### config.mk
export PLATFORM = ihp-sg13g2
export DESIGN_NAME = id_operand_scoreboard
export DESIGN_NICKNAME = d
export VERILOG_FILES = /design/src/rtl/id_operand_scoreboard.sv
export SDC_FILE = /design/constraint.sdc
export NUM_CORES = 1
export LEC_CHECK = 0
export BUFFER_PORTS_ARGS = -buffer_cell sg13g2_buf_2
export CAP_MARGIN = 10
export CORE_MARGIN = 35
export CORE_UTILIZATION = 25
export CTS_CLUSTER_SIZE = 5
export DETAILED_ROUTE_END_ITERATION = 8
export PLACE_DENSITY = 0.59
export SETUP_SLACK_MARGIN = 0.5
export SYNTH_ARGS = -nofsm -noshare
export SYNTH_HDL_FRONTEND = slang
export SYNTH_SLANG_ARGS = --single-unit
export TNS_END_PERCENT = 20
### constraint.sdc
create_clock -name clk_i -period 1.5 [get_ports clk_i]
set_input_delay 0.075 -clock clk_i [delete_from_list [all_inputs] [get_ports clk_i]]
set_output_delay 0.075 -clock clk_i [all_outputs]
set_load 0.02 [all_outputs]
### src/rtl/id_operand_scoreboard.sv
// id_operand_scoreboard: decode-stage operand hazard unit.
// Holds one decoded instruction. Tracks in-flight writers in a PIPE_DEPTH-entry
// shift-register scoreboard. Resolves rs1/rs2 from the youngest forwardable
// stage, or from the register file.
// Optional feature: define ID_PERF_CNT_EN to add the stall and flush perf counters.

// Resolves one source operand against the scoreboard.
module id_src_resolve #(
  parameter int XLEN       = 32,
  parameter int PIPE_DEPTH = 3,
  parameter int LOAD_LAT   = 2
)(
  input  logic [4:0]                 addr,
  input  logic                       used,
  input  logic [XLEN-1:0]            rf_data,
  input  logic [PIPE_DEPTH-1:0]      sb_v,
  input  logic [PIPE_DEPTH-1:0][4:0] sb_rd,
  input  logic [PIPE_DEPTH-1:0]      sb_wr,
  input  logic [PIPE_DEPTH-1:0]      sb_ld,
  input  logic [PIPE_DEPTH*XLEN-1:0] stage_result,
  output logic [XLEN-1:0]            op,
  output logic                       hz
);
  logic found, fwd;

  // Scan from the oldest slot to the youngest so the lowest matching slot wins.
  always_comb begin
    found = 1'b0;
    fwd   = 1'b0;
    op    = rf_data;
    for (int k = PIPE_DEPTH-1; k >= 0; k--) begin
      if (sb_v[k] && sb_wr[k] && (sb_rd[k] == addr)) begin
        found = 1'b1;
        fwd   = !sb_ld[k] || (k >= LOAD_LAT-1);
        op    = stage_result[k*XLEN +: XLEN];
      end
    end
    if (addr == 5'd0) op = '0;
    hz = used && (addr != 5'd0) && found && !fwd;
  end
endmodule

module id_operand_scoreboard #(
  parameter int XLEN       = 32,
  parameter int PIPE_DEPTH = 3,
  parameter int LOAD_LAT   = 2
)(
  input  logic                       clk_i,
  input  logic                       rst_i,
  input  logic                       if_valid_i,
  output logic                       if_ready_o,
  input  logic [4:0]                 if_rs1_i,
  input  logic [4:0]                 if_rs2_i,
  input  logic                       if_rs1_used_i,
  input  logic                       if_rs2_used_i,
  input  logic [4:0]                 if_rd_i,
  input  logic                       if_rd_wr_en_i,
  input  logic                       if_is_load_i,
  input  logic [XLEN-1:0]            rf_rs1_data_i,
  input  logic [XLEN-1:0]            rf_rs2_data_i,
  input  logic [PIPE_DEPTH*XLEN-1:0] stage_result_i,
  input  logic                       ex_ready_i,
  input  logic                       flush_i,
  output logic                       id_valid_o,
  output logic [XLEN-1:0]            id_rs1_data_o,
  output logic [XLEN-1:0]            id_rs2_data_o,
  output logic [4:0]                 id_rd_o,
  output logic                       id_stall_o
`ifdef ID_PERF_CNT_EN
  ,
  output logic [31:0]                perf_stall_cnt_o,
  output logic [31:0]                perf_flush_cnt_o
`endif
);
  // Held decode instruction.
  logic       hold_valid;
  logic [1:0][4:0] h_src;
  logic [1:0] h_used;
  logic [4:0] h_rd;
  logic       h_wr, h_ld;

  // Scoreboard: slot 0 = EX, slot PIPE_DEPTH-1 = WB.
  logic [PIPE_DEPTH-1:0]      sb_v, sb_wr, sb_ld;
  logic [PIPE_DEPTH-1:0][4:0] sb_rd;

  logic [1:0][XLEN-1:0] src_rf, src_op;
  logic [1:0]           src_hz;
  logic                 hazard, issue;

  assign src_rf = {rf_rs2_data_i, rf_rs1_data_i};

  for (genvar s = 0; s < 2; s++) begin : g_src
    id_src_resolve #(.XLEN(XLEN), .PIPE_DEPTH(PIPE_DEPTH), .LOAD_LAT(LOAD_LAT)) u_res (
      .addr(h_src[s]), .used(h_used[s]), .rf_data(src_rf[s]),
      .sb_v(sb_v), .sb_rd(sb_rd), .sb_wr(sb_wr), .sb_ld(sb_ld),
      .stage_result(stage_result_i), .op(src_op[s]), .hz(src_hz[s])
    );
  end

  assign hazard        = |src_hz;
  assign id_stall_o    = hold_valid && hazard;
  assign id_valid_o    = hold_valid && !hazard && !flush_i;
  assign issue         = id_valid_o && ex_ready_i;
  assign if_ready_o    = !hold_valid || issue || flush_i;
  assign id_rs1_data_o = src_op[0];
  assign id_rs2_data_o = src_op[1];
  assign id_rd_o       = h_rd;

  // Hold register and scoreboard advance. Both freeze while EX is not ready;
  // a flush still empties the hold slot but pushes no entry.
  always_ff @(posedge clk_i) begin
    if (rst_i) begin
      hold_valid <= 1'b0;
      h_src      <= '0;
      h_used     <= '0;
      h_rd       <= '0;
      h_wr       <= 1'b0;
      h_ld       <= 1'b0;
      sb_v       <= '0;
      sb_rd      <= '0;
      sb_wr      <= '0;
      sb_ld      <= '0;
    end else begin
      if (ex_ready_i) begin
        for (int k = PIPE_DEPTH-1; k >= 1; k--) begin
          sb_v[k]  <= sb_v[k-1];
          sb_rd[k] <= sb_rd[k-1];
          sb_wr[k] <= sb_wr[k-1];
          sb_ld[k] <= sb_ld[k-1];
        end
        sb_v[0]  <= issue;
        sb_rd[0] <= h_rd;
        sb_wr[0] <= h_wr;
        sb_ld[0] <= h_ld;
      end
      if (if_valid_i && if_ready_o) begin
        hold_valid <= 1'b1;
        h_src      <= {if_rs2_i, if_rs1_i};
        h_used     <= {if_rs2_used_i, if_rs1_used_i};
        h_rd       <= if_rd_i;
        h_wr       <= if_rd_wr_en_i;
        h_ld       <= if_is_load_i;
      end else if (issue || flush_i) begin
        hold_valid <= 1'b0;
      end
    end
  end

`ifdef ID_PERF_CNT_EN
  // Free-running event counters; they wrap naturally at 2^32.
  always_ff @(posedge clk_i) begin
    if (rst_i) begin
      perf_stall_cnt_o <= '0;
      perf_flush_cnt_o <= '0;
    end else begin
      if (id_stall_o)            perf_stall_cnt_o <= perf_stall_cnt_o + 32'd1;
      if (flush_i && hold_valid) perf_flush_cnt_o <= perf_flush_cnt_o + 32'd1;
    end
  end
`else
  // Perf counters are not built.
`endif
endmodule

# Word level (Yosys, flattened, before mapping)
# Index checks and enable logic that the tools add are counted.
# word_totals
regBits	42
latch_bits	0
mem_bits_rw	0
rom_bits	0
word_cells	72
memories	0
# classes
addsub	0
mul	0
div	0
magnitude_cmp	0
eq_ne	6
shift	0
muxes	18
bitwise_logic	0
n_reduce_logical	35
# ops
operator	n
32-bit 2-to-1 mux	8
5-bit equality test	6
1-bit logical AND	20
5-bit logical NOT	2
1-bit 2-to-1 mux	10
5-bit nonzero test	2
1-bit logical NOT	6
1-bit logical OR	3
2-bit nonzero test	1
2-bit OR reduction	1

# Longest topological paths before layout
# Gate-level depths: netlist of run 1.
# depth
word_depth	16
mapped_depth	9
mapped_depth_nobuf	6

# Modules after synthesis
# From an unflattened synthesis of run 1, not the netlist that was laid out.
# unflattened
hier_cells	751
hier_area_um2	9538.8
# modules_own_cells
module	instances	cells_per_inst	area_per_inst_um2
id_operand_scoreboard	1	199	3741.3
id_src_resolve (g_src[1].u_res)	1	287	3093.5
id_src_resolve (g_src[0].u_res)	1	265	2704.1

# Worst setup path after synthesis of run 1
# OpenSTA, ideal clock, no wires.
# synth_path
path_kind	register to register
start	register h_src[0] (netlist name)
end	register h_src[4] (netlist name)
setup_ns	0.122
arrival_ns	1.223
t_required_ns	1.378
path_slack_ns	0.156
path_stages_with_launch	10
n_path_buf	3
cell_sequence	dfrbpq_1 -> buf_8 -> xnor2_1 -> nand4_1 -> nor4_2 -> nor2_2 -> o21ai_1 -> buf_8 -> buf_16 -> mux2_1
# synth_between
elab_chain_cells	15
# synth_rtl
element	line_no	rtl
from (decl)	77	logic [1:0][4:0] h_src;
from (signal assigned)	138	h_src <= {if_rs2_i, if_rs1_i};
5-bit equality test	32	if (sb_v[k] && sb_wr[k] && (sb_rd[k] == addr)) begin
1-bit logical AND	32	
1-bit 2-to-1 mux (3 in series)	32	
1-bit logical AND / 1-bit logical NOT (equally long branches)	39	hz = used && (addr != 5'd0) && found && !fwd;
1-bit logical AND (*)	39	
2-bit OR reduction (*)	100	assign hazard = |src_hz;
1-bit logical NOT (*)	102	assign id_valid_o = hold_valid && !hazard && !flush_i;
1-bit logical AND (*) (2 in series)	102	
1-bit logical AND (*)	103	assign issue = id_valid_o && ex_ready_i;
1-bit logical OR (*) (2 in series)	104	assign if_ready_o = !hold_valid || issue || flush_i;
1-bit logical AND (*)	136	if (if_valid_i && if_ready_o) begin
# Every way passes the cells marked *; elsewhere a longest branch is shown, timed or not.
# A chain may end at the register's enable or synchronous reset.

# Worst setup path in the final report of run 1
# layout_path
start	register h_src[3] (netlist name)
end	output port id_rs1_data_o[26]
# layout_between
elab_chain_cells	6
# layout_rtl
element	line_no	rtl
5-bit equality test	32	
1-bit logical AND	32	
32-bit 2-to-1 mux (3 in series)	32	
32-bit 2-to-1 mux (*)	38	if (addr == 5'd0) op = '0;
to (decl)	65	output logic [XLEN-1:0] id_rs1_data_o,
# Marks and branches as above.

==> results.ini, run 1 <==
[hold_path]
hp-start = if_valid_i
worst_hold_path_type = in -> reg

[synthesis]
synthCells = 622
synth.avg_cell_area_sq_um = 13.06
synth_xor_area_share_pct = 5.360
synth-seq-cells = 42
synth_comb_area_leader = simple AND/OR/NAND/NOR gates
netlist_area_sq_um = 8125
ys_seq_area_share_pct = 25.32
synth_mux_area_share_pct = 18.74
yosysWarnings = 1
synth_compound_area_share_pct = 17.60
synth_cell_types = 28
synthSimpleGateAreaFrac_pct = 24.05
ys.flop_type = dfrbpq_1

[place]
numPortBuffers = 255
dpl_worst_slack_ns = -0.1466
gp_congestion = 0.6296
dp_hpwl_um = 28060

[clocking]
cts_buffers = 9
cts_tree = done
clk_latency_ns = 0.17
path_clk_slew_ns = 0.03
cts-htree-levels = 3
cts.sinks = 42
cts_hold_buf = 0
clock_path_buffers = 2
cts_root_buffer = buf_8

[floorplanning]
row_count = 46
core_sq_um = 31300
io-pin-count = 256
start_util_pct = 25.96
die_h_um = 250.3
nWellTaps = 0
die-area_sq_um = 62640
fp.dieW_um = 250.3

[critical_path]
required_ns = 1.42
reg2reg_slack_ns = -0.03
critPathCaptureType = output pin
cp-start-kind = flip-flop
critPathLaunch = h_src[3]$_SDFFE_PP0P_
crit_path_max_fanout = 7
regToRegStartpoint = h_src[9]$_SDFFE_PP0P_
worstPathArrival_ns = 1.55
path_class = reg -> out

[power]
seq_power_share_pct = 46.4
p_int_w = 0.002555
comb_power_share_pct = 31.8
p_sw_share_pct = 26.14
power_density_nw_per_um2 = 284.9
leakage_nw = 1271
clkPwrFrac_pct = 21.9
switching_power_w = 0.0009046
peakVddDrop_mv = 8.896

[drt]
metal4_length_um = 534
vias = 5495
post-route-drc-count = 0
ant_nets = 0
wl_metal2_um = 14670
wl_per_cell_um = 32.70
dr.pass1.iters = 4
drt_iter0_markers = 238
routed_wl_um = 32670
vias_per_cell = 5.501
dr_wl_metal3_um = 17460

[run_status]
violations = negative setup slack
status = finished with violations

[grt]
grt_pass1_wl_um = 44830
grt-busiest-layer = Metal2
grt_max_degree = 9
grtUsagemetal2_pct = 13.78
grt_use_metal3_pct = 12.33
grt_util_all_layers_pct = 6.507
grt_pass1_vias = 5768
grtUsagemetal4_pct = 0
antenna_found_initial = 0
overflow = 0

[timing]
relSlewSlack_pct = 91.53
setup_ws_ns = -0.1276
fanout_violations = 0
finalSetupViolCount = 77
period_minus_slack_ns = 1.628
slew_viol_final = 0
fmax_mhz = 614.4
worstMarginPinSlew_ns = 0.2123
fin_worst_skew_ns = 0.003354
fin_crit_sh_pct = 108.5
hold_viol = 0
tns_ns = -5.629
rsz0062_at_grt = true

[run]
drv_cap = 0

[layout]
antennaDiodeCount = 0
finalNetCount = 1179
n_fill_cell = 2061
utilization_pct = 38.82
drive_above_1_share_pct = 39.24
area_delta_synth_final_pct = 49.53

==> metrics by stage <==
step / total power, W / hold slack [ns] / std cells / area (sq um)
2_1_floorplan: 0.002142 / 0.1899 / 663 / 8448
3_3_place_gp: 0.002640 / 0.2849 / 953 / 11180
3_5_place_dp: 0.002639 / 0.2848 / 953 / 11180
4_1_cts: 0.003430 / 0.09836 / 988 / 11900
5_1_grt: 0.003609 / 0.1148 / 999 / 12150
6_report: 0.003461 / 0.1059 / 999 / 12150
==> layout make-up <==
class / count / area [sq um] / share of cell area, %
flip-flops and latches: 42 / 2085 / 17.16
repair buffers: 383 / 3988 / 32.83
inverters: 3 / 16.33 / 0.1344
clock buffers: 9 / 212.3 / 1.747
multi-input cells: 514 / 5510 / 45.36
clock inverters: 6 / 32.66 / 0.2688
tie cells: 42 / 304.8 / 2.509
==> cell families (layout without fill, tap and decap cells) <==
| family | after synthesis | after routing |
|---|---|---|
| AO/OA/AOI/OAI | 157 | 157 |
| XOR/XNOR | 30 | 30 |
| buffers and inverters | 65 | 401 |
| flip-flops | 42 | 42 |
| multiplexers | 83 | 83 |
| other | 1 | 42 |
| AND/OR/NAND/NOR | 244 | 244 |
==> state kept, by name (all words and copies together), names as in the netlist <==
| name | flops |
|---|---|
| h_ld | 1 |
| h_src | 10 |
| h_used | 2 |
| h_wr | 1 |
| hold_valid | 1 |
| id_rd_o | 5 |
| sb_ld | 1 |
| sb_rd | 15 |
| sb_v | 3 |
| sb_wr | 3 |
==> critical path, cell delays in order, from the launching register on <==
cell,delay (ns)
dfrbpq_2,0.20
buf_2,0.08
xor2_1,0.10
nor4_2,0.21
nand4_1,0.13
buf_2,0.12
buf_4,0.10
buf_4,0.10
o21ai_1,0.10
o21ai_1,0.11
buf_2,0.12
==> placed cells by master (no fill, tap or decap) <==
master    netlist  final
buf_4           5     12
buf_16          1      6
buf_2          17    276
nor4_2          2      6
o21ai_1       134    134
xor2_1         18     18
nand2_1       110     95
or4_1           1      1
nand3_1         1      1
nor2b_2         0      3
nor2_2          1     13
nand4_1         6      6
and4_2          0      1
buf_8           9     33
nand2_2         0     15
xnor2_1        12     12
mux2_2          9      9
dfrbpq_2        0     15
nor3_2          0      2
a21oi_1        22     22
buf_1          30     65
nand2b_1        1      1
mux2_1         74     74
and4_1          2      1
dfrbpq_1       42     27
a221oi_1        1      1
nor2_1         71     59
inv_1           3      9
or4_2           1      1
tiehi           1     42
nor2b_1        42     39
==> metal layers <==
metal   part of all wire, %  vias up
Metal1                    -     2845
Metal4                  1.6        4
Metal2                   45     2543
Metal3                   53      103
Metal5                0.015        -
==> synth_stat cells, types with 4 or more instances <==
master | number | area, sq um
xor2_1 | 18 | 261.3
a21oi_1 | 22 | 199.6
buf_8 | 9 | 212.3
nor4_1 | 4 | 43.55
mux2_2 | 9 | 179.6
nand2_1 | 110 | 798.3
nor2b_1 | 42 | 381.0
o21ai_1 | 134 | 1216
dfrbpq_1 | 42 | 2058
mux2_1 | 74 | 1343
xnor2_1 | 12 | 174.2
nor2_1 | 71 | 515.3
buf_1 | 30 | 217.7
buf_4 | 5 | 72.58
buf_2 | 17 | 154.2
nand4_1 | 6 | 65.32
==> power groups by stage <==
stage | clock, W | sequential (W) | combinational (W)
finish | 0.000758 | 0.00160 | 0.00110
global route | 0.000816 | 0.00161 | 0.00118
CTS | 0.000773 | 0.00160 | 0.00105
detailed placement | 0 | 0.00162 | 0.00102
global placement | 0 | 0.00161 | 0.00103
floorplan | 0 | 0.00160 | 0.000541
==> final timing paths <==
check	cells past startpoint	to
setup / recovery	10	id_rs1_data_o[26]
hold / removal	3	hold_valid$_SDFFE_PP0P_
setup reg to reg	11	id_rd_o[4]$_SDFFE_PP0P_
hold reg to reg	2	sb_ld[0]$_SDFFE_PP0P_
==> repair_timing <==
action | CTS | global route
resized for setup | 49 | 34
setup buffers | 20 | 11
pin swaps | 25 | 39
endpoints found under the setup margin | 88 | 88
Power figures use the tool's default switching activity.
==> run 2, diff against run 1 <==
--- a/config.mk
+++ b/config.mk
@@ -5,13 +5,15 @@
 export SDC_FILE = /design/constraint.sdc
 export NUM_CORES = 1
 export LEC_CHECK = 0
+export ABC_AREA = 1
 export BUFFER_PORTS_ARGS = -buffer_cell sg13g2_buf_2
 export CAP_MARGIN = 10
+export CORE_ASPECT_RATIO = 0.8
 export CORE_MARGIN = 35
 export CORE_UTILIZATION = 25
 export CTS_CLUSTER_SIZE = 5
 export DETAILED_ROUTE_END_ITERATION = 8
-export PLACE_DENSITY = 0.59
+export PLACE_DENSITY = 0.58
 export SETUP_SLACK_MARGIN = 0.5
 export SYNTH_ARGS = -nofsm -noshare
 export SYNTH_HDL_FRONTEND = slang
==> results.ini, run 2 <==
[timing]
fanout_violations = 0
finalSetupViolCount = 31
timing.hold.ws_ns = 0.02357
fin_crit_sh_pct = 103.0
relSlewSlack_pct = 89.44
slew_viol_final = 0
setup_ws_ns = -0.04521
fin_worst_skew_ns = 0.003462
hold_viol = 0
worstMarginPinSlew_ns = 0.2647
period_minus_slack_ns = 1.545
rsz0062_at_grt = true
fmax_mhz = 647.2

[synthesis]
synthTopCellsByArea = dfrbpq_1 (23%), o21ai_1 (19%), nor2_1 (14%), inv_1 (6.8%), a21oi_1 (5.9%)
synthSimpleGateAreaFrac_pct = 32.68
ys_seq_area_share_pct = 23.24
ys.flop_type = dfrbpq_1
synth_cell_types = 26
synth-seq-cells = 42
synth_compound_area_share_pct = 25.41
yosysWarnings = 1
synth.most_common_cell = o21ai_1
synth_comb_area_leader = simple AND/OR/NAND/NOR gates
synthCells = 844
synth_mux_area_share_pct = 0
netlist_area_sq_um = 8854
synth_xor_area_share_pct = 2.787
synth_top_area_share_pct = 23.24
yosys-top-cells-count = o21ai_1 (184), nor2_1 (167), inv_1 (110), nand2_1 (72), a21oi_1 (58)
synth.avg_cell_area_sq_um = 10.49
yosysTopAreaCell = dfrbpq_1

[layout]
layout_common_cells = buf_2 (281), o21ai_1 (184), nor2_1 (147), inv_1 (111), nand2_1 (68)
fin_cells = 1215
regMostFlops = sb_rd
drive_above_1_share_pct = 37.94
largest_register_ffs = 15
n_fill_cell = 2352
final_common_cell = buf_2
area_delta_synth_final_pct = 45.57
antennaDiodeCount = 0
finalNetCount = 1395

[drt]
dr_wl_metal3_um = 17700
vias = 6347
post-route-drc-count = 0
ant_nets = 0
wl_metal2_um = 16490
dr.pass1.iters = 5
routed_wl_um = 34650
drt_iter0_markers = 203
wl_per_cell_um = 28.52
vias_per_cell = 5.224
metal4_length_um = 462

[power]
power_density_nw_per_um2 = 277.2
peakVddDrop_mv = 13.57
switching_power_w = 0.001005
clkPwrFrac_pct = 21.5
p_int_w = 0.002566
seq_power_share_pct = 46.5
leakage_nw = 1398
comb_power_share_pct = 32.0
p_sw_share_pct = 28.14

[grt]
grt_pass1_wl_um = 48570
antenna_found_initial = 0
grt_pass1_vias = 6681
overflow = 0
grt_max_degree = 9
grt_util_all_layers_pct = 6.481

[critical_path]
required_ns = 1.42
cp-start-kind = flip-flop
r2r_end = h_src[7]$_SDFFE_PP0P_
critPathCaptureType = output pin
regToRegStartpoint = h_src[6]$_SDFFE_PP0P_
max_stage_delay_ns = 0.20
reg2reg_slack_ns = 0.09
cp-endpoint = id_rs1_data_o[26]
path_class = reg -> out
worstPathArrival_ns = 1.47
reg2reg_depth = 14
crit_cells = 11
path_common_cell = buf_2
critPathLaunch = h_src[1]$_SDFFE_PP0P_
slowest_stage = dfrbpq_2
crit_path_max_fanout = 8
path_delay_family = buffers and inverters
path_buf_inv = 6
crit_chain = buf_2 -> a221oi_1 -> nand3_1 -> buf_4 -> buf_8 -> buf_8 -> buf_2 -> o21ai_1 -> a21oi_1 -> nor3_2 -> buf_2

[run_status]
status = finished with violations
violations = negative setup slack

[floorplanning]
start_util_pct = 25.91
die_h_um = 238.3
fp.dieW_um = 280.4
core_sq_um = 34170
io-pin-count = 256
row_count = 43
nWellTaps = 0
die-area_sq_um = 66830

[place]
gp_congestion = 0.6173
numPortBuffers = 255
dp.cells = 1181
dp_hpwl_um = 30230

[clocking]
cts.sinks = 42
cts_buffers = 9
cts_hold_buf = 0
clock_path_buffers = 2
path_clk_slew_ns = 0.03
cts-htree-levels = 3
cts_tree = done
cts_root_buffer = buf_8
clk_latency_ns = 0.18

[run]
drv_cap = 0

[hold_path]
worst_hold_path_type = in -> reg

run 2: cell types whose count changed in the layout (fill, tap and decap cells not counted), sizes merged, moves of 4 or more:
| cell | previous run | this run |
|---|---|---|
| a21oi | 22 | 59 |
| inv | 9 | 117 |
| mux2 | 83 | 0 |
| nand2 | 110 | 94 |
| nand2b | 1 | 34 |
| nand3 | 1 | 5 |
| nor2 | 72 | 180 |
| nor2b | 42 | 7 |
| nor3 | 2 | 35 |
| nor4 | 6 | 0 |
| o21ai | 134 | 184 |
| xor2 | 18 | 4 |
run 2: per-stage QoR:
stage | cell area, sq um | utilization [%] | total power (W) | TNS (ns) | setup slack [ns]
floorplan | 9397 | - | 0.002259 | 0 | 0.3197
global placement | 11910 | 34.85 | 0.002717 | -0.04071 | -0.04071
detailed placement | 11910 | 34.85 | 0.002720 | -0.5009 | -0.07851
CTS | 12440 | 36.40 | 0.003518 | -2.317 | -0.08858
global route | 12890 | 37.72 | 0.003736 | -8.158 | -0.1768
finish | 12890 | 37.72 | 0.003572 | -0.5059 | -0.04521
run 2: worst min-delay path by stage:
stage | end | startpoint | depth (start not counted) | slack (ns)
floorplan | hold_valid$_SDFFE_PP0P_ | rst_i | 1 | 0.13
global placement | sb_v[0]$_SDFFE_PP0P_ | rst_i | 2 | 0.21
detailed placement | hold_valid$_SDFFE_PP0P_ | rst_i | 2 | 0.21
CTS | hold_valid$_SDFFE_PP0P_ | rst_i | 2 | 0.007
global route | hold_valid$_SDFFE_PP0P_ | rst_i | 2 | 0.01
finish | hold_valid$_SDFFE_PP0P_ | rst_i | 2 | 0.02
run 2: cell type report:
cell class / count / area, sq um / area share (%)
Clock buffer: 9 / 212.3 / 1.647
Clock inverter: 6 / 32.66 / 0.2534
Timing Repair Buffer: 384 / 3901 / 30.26
Tie cell: 42 / 304.8 / 2.365
Multi-Input combinational cell: 621 / 5726 / 44.43
Sequential cell: 42 / 2090 / 16.22
Inverter: 111 / 622.3 / 4.828
run 2: power by group through the flow:
stage          Combinational [W]  Sequential, W  Clock [W]
3_3_place_gp             0.00105        0.00166          0
3_5_place_dp             0.00106        0.00166          0
4_1_cts                  0.00108        0.00166   0.000783
5_1_grt                  0.00124        0.00167   0.000825
6_report                 0.00114        0.00166   0.000769
2_1_floorplan           0.000616        0.00164          0
run 2: cells by family after synthesis:
group           Yosys count
simple gates            358
compound gates          246
xor+xnor                 17
buf+inv                 180
flops                    42
other cells               1
run 2: timing repair:
| action | CTS | global route |
|---|---|---|
| gates resized for setup | 61 | 69 |
| pin swaps | 11 | 25 |
| setup endpoints to repair | 88 | 88 |
| setup buffers | 11 | 8 |
run 2: routing by layer:
layer,part of all wire (%),up-vias,global-route usage (%)
Metal5,0,-,0
Metal4,1.3,0,0
Metal3,51,84,12.20
Metal2,48,2863,13.81
Metal1,-,3400,-
==> run 3, diff against run 2 <==
--- a/config.mk
+++ b/config.mk
@@ -13,7 +13,7 @@
 export CORE_UTILIZATION = 25
 export CTS_CLUSTER_SIZE = 5
 export DETAILED_ROUTE_END_ITERATION = 8
-export PLACE_DENSITY = 0.58
+export PLACE_DENSITY = 0.5
 export SETUP_SLACK_MARGIN = 0.5
 export SYNTH_ARGS = -nofsm -noshare
 export SYNTH_HDL_FRONTEND = slang
==> results.ini, run 3 (synthesis gave the netlist of run 2 again) <==
[run_status]
status = finished with violations
violations = negative setup slack

[drt]
routed_wl_um = 35240
vias = 6393
ant_nets = 0
dr.pass1.iters = 4
dr_wl_metal3_um = 17990
drt_iter0_markers = 213
metal4_length_um = 704
wl_metal2_um = 16540
post-route-drc-count = 0
vias_per_cell = 5.227
wl_per_cell_um = 28.82

[place]
postPlaceCellArea_sq_um = 11980
numPortBuffers = 255
dpl_worst_slack_ns = -0.004847
dp_hpwl_um = 30650
gp_congestion = 0.6063

[critical_path]
slowest_stage = dfrbpq_1
cp-start-kind = flip-flop
required_ns = 1.42
path_class = reg -> out
worstPathArrival_ns = 1.48
max_stage_delay_ns = 0.21
crit_chain = xnor2_1 -> nand3_1 -> nor2b_1 -> nand4_1 -> buf_4 -> buf_16 -> buf_8 -> nand2b_1 -> o21ai_1 -> nor2_1 -> nor2_1 -> nor2_1 -> buf_2
critPathCaptureType = output pin
crit_path_max_fanout = 8
path_common_cell = nor2_1

[timing]
worstMarginPinSlew_ns = 0.2304
fin_worst_skew_ns = 0.003237
relSlewSlack_pct = 90.81
setup_ws_ns = -0.05469
fin_crit_sh_pct = 103.6
finalSetupViolCount = 44
slew_viol_final = 0
rsz0062_at_grt = true
period_minus_slack_ns = 1.555
hold_viol = 0
fanout_violations = 0
fmax_mhz = 643.2

[grt]
grt_util_all_layers_pct = 6.598
antenna_found_initial = 0
grt_pass1_vias = 6623
grt_max_degree = 9
grt_pass1_wl_um = 49070
overflow = 0

[floorplanning]
row_count = 43
die_h_um = 238.3
nWellTaps = 0
start_util_pct = 25.91
core_sq_um = 34170
io-pin-count = 256
fp.dieW_um = 280.4
die-area_sq_um = 66830

[layout]
antennaDiodeCount = 0
finalInstanceArea_sq_um = 13090
final_common_cell = buf_2
utilization_pct = 38.29
largest_register_ffs = 15
multi_input_area_sq_um = 5715
layout_common_cells = buf_2 (281), o21ai_1 (184), nor2_1 (155), inv_1 (114), nand2_1 (68)
final-seq-area_sq_um = 2079
drive_above_1_share_pct = 36.88
n_fill_cell = 2371
finalNetCount = 1403
regMostFlops = sb_rd
area_delta_synth_final_pct = 47.79

[clocking]
cts.sinks = 42
cts_tree = done
cts_hold_buf = 0
clock_path_buffers = 2
cts-htree-levels = 3
cts_root_buffer = buf_8
cts_buffers = 9
path_clk_slew_ns = 0.03
clk_latency_ns = 0.18

[power]
power_w = 0.003553
peakVddDrop_mv = 10.16
leakage_nw = 1377
power_density_nw_per_um2 = 271.5

[hold_path]
worst_hold_path_type = in -> reg

[run]
drv_cap = 0

==> run 3: cell count changes in the layout (fill, tap and decap cells not counted), moves of 4 or more <==
cell      before  now
nor2_1       147  155
dfrbpq_2      18   12
nor2_2        33   25
buf_16         1    7
buf_1         54   58
a21oi_1       57   53
buf_8         33   28
a21oi_2        2    6
dfrbpq_1      24   30
==> run 3: path summary, 6_finish.rpt <==
kind	startpoint	endpoint	slack [ns]	cells past startpoint
max	sb_rd[13]$_SDFFE_PP0P_	id_rs2_data_o[6]	-0.05	13
min	rst_i	sb_v[0]$_SDFFE_PP0P_	0.04	2
max reg2reg	h_src[0]$_SDFFE_PP0P_	h_src[9]$_SDFFE_PP0P_	0.10	14
min reg2reg	h_ld$_SDFFE_PP0P_	sb_ld[0]$_SDFFE_PP0P_	0.29	2
==> run 3: report_power, final <==
part	total (W)	internal (W)	switching (W)
combinational	0.00113	0.000500	0.000628
sequential	0.00166	0.00161	0.0000498
clock	0.000769	0.000453	0.000315
total	0.00355	0.00256	0.000993
==> run 3: area by class of cell <==
class | count | area share (%)
inverter | 111 | 4.687
multi-input combinational | 621 | 43.68
tie | 42 | 2.329
timing repair buffer | 392 | 31.54
clock inverter | 6 | 0.2496
sequential | 42 | 15.89
clock buffer | 9 | 1.622
==> run 3: per-stage QoR <==
| step | std cells | TNS, ns | hold WS (ns) |
|---|---|---|---|
| final | 1223 | -0.9442 | 0.03726 |
| after global routing | 1223 | -9.600 | 0.02837 |
| after CTS | 1213 | -4.135 | 0.01708 |
| after detailed placement | 1188 | -0.009700 | 0.2156 |
| after global placement | 1187 | -0.1062 | 0.2154 |
| after floorplan | 885 | 0 | 0.1277 |
==> run 3: per-layer routing <==
metal	part of all wire, %	track usage [%]
Metal3	51	12.32
Metal4	2.0	0
Metal5	0.037	0
Metal2	47	14.18
==> run 3: timing repair <==
action	CTS	global route
gates cloned	0	0
endpoints found under the hold margin	0	0
endpoints found under the setup margin	88	88
pin swaps	20	22
setup buffers	10	10
gates resized for setup	55	65
==> run 3: worst max-delay path: cells and delay by family (launching register included) <==
family	cells	cell delay [ns]
DFF	1	0.21
and+or+nand+nor	7	0.52
AOI/OAI and AO/OA	1	0.05
xor gates and xnor gates	1	0.11
buffers and inverters	4	0.43
